===== src/rtl/fetch_unit_if.sv =====
// Instruction-memory request/acknowledge bundle between the fetch stage and imem.
interface fetch_unit_if;
  logic        imem_req;
  logic [31:0] imem_addr;
  logic        imem_ack;
  logic [31:0] imem_rdata;

  modport master (output imem_req, imem_addr, input imem_ack, imem_rdata);
  modport slave  (input imem_req, imem_addr, output imem_ack, imem_rdata);
endinterface


===== src/rtl/fetch_unit.sv =====
// Fetch control: drives the external PC register, runs the imem req/ack
// handshake and owns the IF/ID register with stall, flush and redirect.
module fetch_unit #(
  parameter logic [31:0] RESET_VECTOR = 32'h0000_0000,
  parameter logic [31:0] NOP_INSTR    = 32'h0000_0000
) (
  input  logic               clk,
  input  logic               rst,
  input  logic [31:0]        pc_cur,
  output logic [31:0]        pc_next,
  output logic               pc_en,
  fetch_unit_if.master       imem,
  input  logic               stall,
  input  logic               redirect,
  input  logic [31:0]        redirect_target,
  output logic               ifid_valid,
  output logic [31:0]        ifid_instr,
  output logic [31:0]        ifid_pc,
  output logic [31:0]        ifid_pc4
);

  localparam logic [1:0] BOOT  = 2'd0;
  localparam logic [1:0] FETCH = 2'd1;
  localparam logic [1:0] HOLD  = 2'd2;
  localparam logic [1:0] DRAIN = 2'd3;

  logic [1:0]  state_q, state_d;
  logic        ifid_valid_q, ifid_valid_d;
  logic [31:0] ifid_instr_q, ifid_instr_d;
  logic [31:0] ifid_pc_q, ifid_pc_d;
  logic [31:0] ifid_pc4_q, ifid_pc4_d;
  logic [31:0] pend_q, pend_d;
  logic [31:0] skid_q, skid_d;

  logic [31:0] pc_plus4;
  logic [31:0] target;

  assign pc_plus4       = pc_cur + 32'd4;
  assign target         = redirect_target & ~32'h0000_0003;
  assign imem.imem_addr = pc_cur;

  assign ifid_valid = ifid_valid_q;
  assign ifid_instr = ifid_instr_q;
  assign ifid_pc    = ifid_pc_q;
  assign ifid_pc4   = ifid_pc4_q;

  always_comb begin
    state_d       = state_q;
    ifid_valid_d  = ifid_valid_q;
    ifid_instr_d  = ifid_instr_q;
    ifid_pc_d     = ifid_pc_q;
    ifid_pc4_d    = ifid_pc4_q;
    pend_d        = pend_q;
    skid_d        = skid_q;
    pc_en         = 1'b0;
    pc_next       = pc_plus4;
    imem.imem_req = 1'b0;

    // The PC register has no reset, so reset itself must load the vector.
    if (rst) begin
      pc_en   = 1'b1;
      pc_next = RESET_VECTOR;
    end else begin
      case (state_q)
        BOOT: begin
          pc_en   = 1'b1;
          pc_next = RESET_VECTOR;
          state_d = FETCH;
        end
        FETCH: begin
          imem.imem_req = 1'b1;
          if (imem.imem_ack) begin
            if (redirect) begin
              pc_en        = 1'b1;
              pc_next      = target;
              ifid_valid_d = 1'b0;
              ifid_instr_d = NOP_INSTR;
            end else if (stall) begin
              skid_d  = imem.imem_rdata;
              state_d = HOLD;
            end else begin
              pc_en        = 1'b1;
              ifid_valid_d = 1'b1;
              ifid_instr_d = imem.imem_rdata;
              ifid_pc_d    = pc_cur;
              ifid_pc4_d   = pc_plus4;
            end
          end else if (redirect) begin
            pend_d       = target;
            ifid_valid_d = 1'b0;
            ifid_instr_d = NOP_INSTR;
            state_d      = DRAIN;
          end else if (!stall) begin
            ifid_valid_d = 1'b0;
          end
        end
        HOLD: begin
          if (redirect) begin
            pc_en        = 1'b1;
            pc_next      = target;
            ifid_valid_d = 1'b0;
            ifid_instr_d = NOP_INSTR;
            state_d      = FETCH;
          end else if (!stall) begin
            pc_en        = 1'b1;
            ifid_valid_d = 1'b1;
            ifid_instr_d = skid_q;
            ifid_pc_d    = pc_cur;
            ifid_pc4_d   = pc_plus4;
            state_d      = FETCH;
          end
        end
        DRAIN: begin
          // The old request must complete before the target can be issued.
          imem.imem_req = 1'b1;
          if (imem.imem_ack) begin
            pc_en   = 1'b1;
            pc_next = redirect ? target : pend_q;
            state_d = FETCH;
          end else if (redirect) begin
            pend_d = target;
          end
        end
        default: state_d = BOOT;
      endcase
    end
  end

  always_ff @(posedge clk) begin
    if (rst) begin
      state_q      <= BOOT;
      ifid_valid_q <= 1'b0;
      ifid_instr_q <= NOP_INSTR;
      ifid_pc_q    <= '0;
      ifid_pc4_q   <= '0;
      pend_q       <= '0;
      skid_q       <= '0;
    end else begin
      state_q      <= state_d;
      ifid_valid_q <= ifid_valid_d;
      ifid_instr_q <= ifid_instr_d;
      ifid_pc_q    <= ifid_pc_d;
      ifid_pc4_q   <= ifid_pc4_d;
      pend_q       <= pend_d;
      skid_q       <= skid_d;
    end
  end

endmodule


===== src/flat_wrapper.sv =====
// flat-port wrapper written by rule: the top's interface ports become plain ports
module fetch_unit_flat 
#(
  parameter logic [31:0] RESET_VECTOR = 32'h0000_0000,
  parameter logic [31:0] NOP_INSTR    = 32'h0000_0000
)
  (clk, rst, pc_cur, pc_next, pc_en, stall, redirect, redirect_target, ifid_valid, ifid_instr, ifid_pc, ifid_pc4, imem_imem_req, imem_imem_addr, imem_imem_ack, imem_imem_rdata);
  fetch_unit_if imem_i ();
  input  logic clk;
  input  logic rst;
  input  logic [31:0] pc_cur;
  output logic [31:0] pc_next;
  output logic pc_en;
  input  logic stall;
  input  logic redirect;
  input  logic [31:0] redirect_target;
  output logic ifid_valid;
  output logic [31:0] ifid_instr;
  output logic [31:0] ifid_pc;
  output logic [31:0] ifid_pc4;
  output wire logic [$bits(imem_i.imem_req)-1:0] imem_imem_req;
  output wire logic [$bits(imem_i.imem_addr)-1:0] imem_imem_addr;
  input wire logic [$bits(imem_i.imem_ack)-1:0] imem_imem_ack;
  input wire logic [$bits(imem_i.imem_rdata)-1:0] imem_imem_rdata;
  assign imem_imem_req = imem_i.imem_req;
  assign imem_imem_addr = imem_i.imem_addr;
  assign imem_i.imem_ack = imem_imem_ack;
  assign imem_i.imem_rdata = imem_imem_rdata;
  fetch_unit #(.RESET_VECTOR(RESET_VECTOR), .NOP_INSTR(NOP_INSTR)) u_core (.clk(clk), .rst(rst), .pc_cur(pc_cur), .pc_next(pc_next), .pc_en(pc_en), .imem(imem_i), .stall(stall), .redirect(redirect), .redirect_target(redirect_target), .ifid_valid(ifid_valid), .ifid_instr(ifid_instr), .ifid_pc(ifid_pc), .ifid_pc4(ifid_pc4));
endmodule

===== config.mk =====
export PLATFORM = asap7
export DESIGN_NAME = fetch_unit_flat
export DESIGN_NICKNAME = d
export VERILOG_FILES = /design/src/rtl/fetch_unit_if.sv /design/src/rtl/fetch_unit.sv /design/src/flat_wrapper.sv
export SDC_FILE = /design/constraint.sdc
export NUM_CORES = 1
export LEC_CHECK = 0
export BUFFER_PORTS_ARGS = -buffer_cell BUFx2_ASAP7_75t_R
export CELL_PAD_IN_SITES_DETAIL_PLACEMENT = 1
export CELL_PAD_IN_SITES_GLOBAL_PLACEMENT = 2
export CORE_ASPECT_RATIO = 1.75
export CORE_MARGIN = 2
export CORE_UTILIZATION = 36
export CORNER = BC
export DETAILED_ROUTE_END_ITERATION = 8
export PLACE_DENSITY_LB_ADDON = 0.1
export SYNTH_ARGS = -nofsm -noshare
export SYNTH_HDL_FRONTEND = slang
export SYNTH_SLANG_ARGS = --single-unit

===== constraint.sdc =====
# times in ps, capacitances in fF
create_clock -name clk -period 305 [get_ports clk]
set_input_delay 61 -clock clk [delete_from_list [all_inputs] [get_ports clk]]
set_output_delay 61 -clock clk [all_outputs]
set_load 2 [all_outputs]

==> impl_results.md, run 1 <==
* FMAX at 3310 MHz
* Critical path class: reg2out
* Core Area at 333 µm²
* DR WL M3 at 1780 µm
* Worst EP required at 244 ps
* Die width at 17.9 µm
* Sequential share of power at 37.2%
* CP Capture Type: output pin
* Sink Count at 161
* Fin crit period at 302 ps
* Post-Route WL at 3840 µm
* Yosys warning count at 1
* Status: completed
* Hold Path Class: in2reg
* Vias at 9,874
* Placed inst area at 142 µm²
* Nets@finish at 1,304
* P per Cell Area at 15,500 nW/µm²
* Tot GR Track Use at 8.73%
* Max VDD drop at 5.21 mV
* Post-synthesis cell count at 976
* WL M4 at 481 µm
* Leak Pwr at 0.102 µW
* Worst Path Max Fanout at 8
* P_sw at 581 µW
* CP max stage delay at 43 ps
* Detailed Routing Iterations Pass 1 at 6
* Antenna Nets Post-Route at 0
* I/O Buffers at 261
* Setup crit start kind: register
* GRT overflow at 0
* Clock share of power at 46.0%
* FF+latch count, synth at 161
* Maxcap violations at 0
* TritonCTS clock tree: done
* Seq/Total Area, Yosys at 38.3%
* Netlist cell types at 39
* Layout cell share with drive strength beyond 1 at 51.7%
* Pint at 1780 µW
* Post-route clock period utilization at 99.0%
* Worst-Skew Late Latency at 58 ps
* Die area at 509 µm²
* CP max stage cell: DFFHQNx1
* # diodes at 0
* Routability cong. at 0.567
* # DRC at 0
* Max Slew Vio Count at 0
* Final setup violating endpoints at 0
* Initial core utilization at 36.7%
* Mapped Area at 122 µm²
* CP top delay family: buffers and inverters
* Total number of H-tree levels at 4
* Most frequent cells in the layout: BUFx2 (243), DFFHQNx1 (160), INVx1 (148)
* Wl on M2 at 1440 µm
* Post-CTS Hold Fix Bufs at 0
* Die height at 28.4 µm
* CTS Buffer Depth at 2
* Max_slew headroom at 72.5%
* Largest net degree at the start of global routing at 53
* Row count at 89
* FILL cells at 2,211
* Setup WS post-layout at 3.17 ps
* Clock root buffer: BUFx8
* WP buf/inv at 3
* I/O pins at 264
* Vias per cell at 7.09
* Finished Cell Area at 152 µm²
* Iter 0 DRT Violations at 180
* Worst EP arrival at 241 ps
* Syn_area_per_cell at 0.125 µm²
* Final Hold Fails at 0
* Critical Path, Cell by Cell: BUFx6f > OR4x2 > BUFx12f > NOR2x1 > AO21x1 > AO22x1 > BUFx3
* Post-synth net total at 1,077
* DR WL/cell at 2.76 µm
* Post-route setup TNS at 0 ps
* Worst slew pin tran at 87.9 ps
* HPWL Detailed at 2830 µm
* Clock-pin slew on the worst setup and hold paths at 12 ps
* Commonest non-fill, non-tap cell in the layout: BUFx2
* Comb power frac at 16.8%
* Vias in the first global route at 9,277
* Place WS at 10.0 ps
* First-pass GRT wire length at 5490 µm
* CTS buffer count at 17
* Clock Skews at 3.64 ps
* Sw Ratio at 24.6%
* RSZ-0062 raised after global routing: true
* Area added between synthesis and finish at 24.4%
## power groups by stage
stage / Sequential (µW) / Clock (µW) / Combinational [µW]
2_1_floorplan: 900 / 0 / 270
3_3_place_gp: 902 / 0 / 387
3_5_place_dp: 903 / 0 / 388
4_1_cts: 880 / 1100 / 395
5_1_grt: 881 / 1120 / 419
6_report: 880 / 1090 / 397
## metal layers
| metal | GRT usage, % | up-vias |
|---|---|---|
| M1 | - | 3772 |
| M2 | 17.7 | 5383 |
| M3 | 16.8 | 598 |
| M4 | 5.91 | 111 |
| M5 | 2.44 | 6 |
| M6 | 0 | 4 |
| M7 | 0 | - |
## timing repair
item | in CTS | in global routing
resized for setup | 4 | 34
setup endpoints to repair | 31 | 28
gates cloned | 1 | 4
pin swaps | 3 | 5
setup buffers | 5 | 5
## final cells by class
class                   instances  area [µm²]  share of cell area (%)
multi-input cells             554        60.4                    39.6
flip-flops and latches        161        47.0                    30.8
repair buffers                317        25.1                    16.5
clock buffers                  26        7.63                    5.01
inverters                     152        6.72                    4.41
well taps                     178        5.19                    3.41
clock inverters                 4       0.321                   0.211
## registers in the layout, indices dropped and copies added, names as in the netlist
signal / count
u_core.state_q: 2
u_core.pend_q: 32
u_core.ifid_instr: 32
u_core.skid_q: 32
u_core.ifid_pc: 32
u_core.ifid_pc4: 30
u_core.ifid_valid: 1
## cells in the mapped netlist, drive strengths merged
master    n  area share (%)
AOI21     8            0.76
OA211   139              13
INV     152             5.5
BUF     112             7.5
NAND2    83             5.9
AO21     54             3.9
AND5      9             1.1
XNOR2    16             2.1
OR4       1           0.083
OAI21     2            0.19
OR3       2            0.14
AND3     18             1.3
AOI22     1            0.12
NOR3      1            0.13
AO22     19             2.1
DFFHQN  161              38
OA22      1            0.12
AND4     15             1.3
XOR2     12             1.7
NAND3     1            0.13
AO32     33             3.1
OA21     30             2.5
OA222    12             1.7
OAI22     2            0.24
AOI211    2            0.29
OR2      37             2.6
NOR2     37             2.6
AND2     16             1.3
## logic make-up (layout without fill, tap and decap cells)
family	after synthesis	count (layout)	synth area share, %
AOI/OAI and AO/OA	303	304	28.2
DFF	161	161	38.3
and+or+nand+nor	220	222	16.7
buffers and inverters	264	499	12.9
xor gates and xnor gates	28	28	3.75
## final timing paths
check	startpoint	end	slack [ps]	depth (start not counted)
worst min register to register	u_core.ifid_pc4[29]	u_core.ifid_pc4[29]	41	1
worst min-delay path	imem_imem_rdata[28]	u_core.skid_q[28]	18	2
worst max-delay path	u_core.state_q[1]	pc_next[20]	3	7
worst max register to register	u_core.state_q[0]	u_core.ifid_pc4[21]	70	7
## per-stage QoR
stage / power, µW / cells / util, % / hold slack [ps]
after detailed placement: 1290 / 1347 / 42.5 / 40.4
after global routing: 2420 / 1392 / 45.7 / 16.7
after CTS: 2380 / 1383 / 45.2 / 17.8
after global placement: 1290 / 1347 / 42.5 / 40.7
after floorplan: 1170 / 976 / - / 39.1
final: 2360 / 1392 / 45.7 / 18.2
Power figures use the tool's default switching activity.
==> run 2: changes to the inputs <==
Settings changed: BUFFER_PORTS_ARGS -buffer_cell BUFx2_ASAP7_75t_R to default, DONT_BUFFER_PORTS from default to 1, PLACE_DENSITY from default to 0.85, PLACE_DENSITY_LB_ADDON 0.1 to default.
Clock period 305 ps to 246 ps, I/O delays scaled along.
==> run 2 against run 1 <==
The flow now finishes with violations (setup timing). Sequential share of layout area up 2.3 points. Setup slack worse by 37 ps. Sequential power increased by 24%. Register-to-register slack lost 54 ps. Critical path depth fell by 1. Largest power group unchanged. Via count fell by 3.7%. Worst hold slack got worse by 13 ps.
==> impl_results.md, run 2 (same netlist as run 1, synthesis figures left out) <==
* Fin crit period at 279 ps
* Place WS at 2.78 ps (was 10.0 ps)
* Vias per cell at 7.78 (was 7.09)
* Die width at 17.9 µm (unchanged)
* Commonest non-fill, non-tap cell in the layout: DFFHQNx1 (was BUFx2)
* Clock-pin slew on the worst setup and hold paths at 11 ps (was 12 ps)
* Tot GR Track Use at 8.70% (was 8.73%)
* Row count at 89 (unchanged)
* TritonCTS clock tree: done (unchanged)
* Core Area at 333 µm² (unchanged)
* CP Capture Type: output pin (unchanged)
* Routability cong. at 0.576 (was 0.567)
* Maxcap violations at 0 (unchanged)
* Detailed Routing Iterations Pass 1 at 3 (was 6)
* Total number of H-tree levels at 4 (unchanged)
* WP buf/inv at 2 (was 3)
* Vias in the first global route at 8,795 (was 9,277)
* DR WL/cell at 3.15 µm (was 2.76 µm)
* RSZ-0062 raised after global routing: true (unchanged)
* Nets@finish at 1,131 (was 1,304)
* Sink Count at 161 (unchanged)
* Post-Route WL at 3840 µm (unchanged)
* Hold-critical path depth at 2 (unchanged)
* Worst R2R Setup Slack at 16 ps (was 70 ps)
* I/O Buffers at 0 (was 261)
* Antenna Nets Post-Route at 0 (unchanged)
* GRT overflow at 0 (unchanged)
* Worst slew pin tran at 89.3 ps (was 87.9 ps)
* Failing checks: setup timing
* Most frequent cells in the layout: DFFHQNx1 (159), INVx1 (148), OA211x2 (139) (was BUFx2 (243), DFFHQNx1 (160), INVx1 (148))
* Die area at 509 µm² (unchanged)
* First-pass GRT wire length at 5400 µm (was 5490 µm)
* FILL cells at 2,051 (was 2,211)
* Max Slew Vio Count at 0 (unchanged)
* CTS Buffer Depth at 2 (unchanged)
* Vias at 9,505 (was 9,874)
* Status: finished, violations left (was completed)
* # diodes at 0 (unchanged)
* CP max stage delay at 46 ps (was 43 ps)
* Post-route clock period utilization at 114%
* Final setup violating endpoints at 33 (was 0)
* Die height at 28.4 µm (unchanged)
* Worst-Skew Late Latency at 60 ps (was 58 ps)
* RR Startpoint: u_core.state_q[1] (was u_core.state_q[0])
* Final Hold Fails at 0 (unchanged)
* Worst EP required at 197 ps (was 244 ps)
* Leak Pwr at 0.0946 µW (was 0.102 µW)
* Max VDD drop at 6.42 mV (was 5.21 mV)
* CP top delay family: simple AND/OR/NAND/NOR gates (was buffers and inverters)
* Critical path class: reg2out (unchanged)
* Worst EP arrival at 230 ps (was 241 ps)
* Critical Path, Cell by Cell: BUFx6f > OR4x2 > BUFx12f > NOR2x1 > AO21x1 > AO22x2 (was BUFx6f > OR4x2 > BUFx12f > NOR2x1 > AO21x1 > AO22x1 > BUFx3)
* HPWL Detailed at 2610 µm (was 2830 µm)
* Largest net degree at the start of global routing at 53 (unchanged)
* Worst Path Max Fanout at 8 (unchanged)
* Min-delay src: pc_cur[14] (was imem_imem_rdata[28])
* Hold Path End: u_core.ifid_pc4[14] (was u_core.skid_q[28])
* I/O pins at 264 (unchanged)
* Setup crit start kind: register (unchanged)
* Post-route setup TNS at -989 ps (was 0 ps)
* Max_slew headroom at 72.1% (was 72.5%)
* CTS buffer count at 17 (unchanged)
* Layout cell share with drive strength beyond 1 at 46.3% (was 51.7%)
* Reg2Reg Capture Point: u_core.ifid_instr[24] (was u_core.ifid_pc4[21])
* FMAX at 3580 MHz
* Hold Path Class: in2reg (unchanged)
* Clock root buffer: BUFx8 (unchanged)
* Iter 0 DRT Violations at 244 (was 180)
* Path depth of the worst reg2reg path at 10 (was 7)
* Area added between synthesis and finish at 15.8% (was 24.4%)
* P per Cell Area at 20,200 nW/µm² (was 15,500 nW/µm²)
* Initial core utilization at 36.7% (unchanged)
* CP max stage cell: DFFHQNx2 (was DFFHQNx1)
* # DRC at 0 (unchanged)
* Setup WS post-layout at -33.4 ps (was 3.17 ps)
* Clock Skews at 4.74 ps (was 3.64 ps)
run 2: changes by cell type in the layout (fill, tap and decap cells not counted), sizes merged:
cell     change
CKINVDC      +2
AND2         -1
INV          +3
BUF        -175
run 2: per-stage QoR:
step                util, %  instances  area (µm²)  hold WS [ps]  power (µW)
global route           42.5       1221         142          1.60        2930
detailed placement     36.7       1076         122          40.2        1460
finish                 42.5       1221         142          4.73        2870
CTS                    42.0       1212         140         0.467        2870
global placement       36.7       1076         122          40.7        1460
floorplan                 -        976         122          39.1        1450
run 2: report_power, final:
part | total [µW] | switching (µW) | internal, µW
clock network | 1370 | 488 | 878
registers | 1090 | 25.8 | 1070
logic | 408 | 206 | 202
run 2: metal layers:
layer	GRT usage (%)	part of all wire, %	vias to the layer above	wire length, µm
M1	-	-	3428	-
M2	16.8	34	5186	1300
M3	17.4	47	706	1810
M4	5.32	14	181	537
M5	3.16	4.9	4	190
M6	0	0	0	0
M7	0	0	-	0
run 2: layout make-up:
cell class                      count  area, µm²  area share, %
Clock buffer                       23       7.25           5.11
Inverter                          152       6.75           4.76
Timing Repair Buffer              145       13.2           9.33
Sequential cell                   161       47.0           33.1
Tap cell                          178       5.19           3.66
Multi-Input combinational cell    553       61.0           43.1
Clock inverter                      9       1.33          0.936
run 2: worst max-delay path by stage:
stage / startpoint / to / slack [ps] / cells after the start
6_report: u_core.state_q[1] / pc_next[18] / -33 / 6
2_1_floorplan: pc_cur[7] / pc_next[30] / 16 / 5
5_1_grt: u_core.state_q[1] / pc_next[23] / -42 / 8
4_1_cts: u_core.state_q[1] / pc_next[31] / -37 / 6
3_3_place_gp: pc_cur[14] / pc_next[23] / 3 / 5
3_5_place_dp: pc_cur[14] / pc_next[23] / 3 / 5
run 2: timing repair:
item,in CTS,in global routing
cloned,3,3
setup buffers,9,7
hold buffers,92,0
gates resized for setup,44,15
pin swaps,2,8
setup endpoints to repair,33,33
hold endpoints to repair,103,0
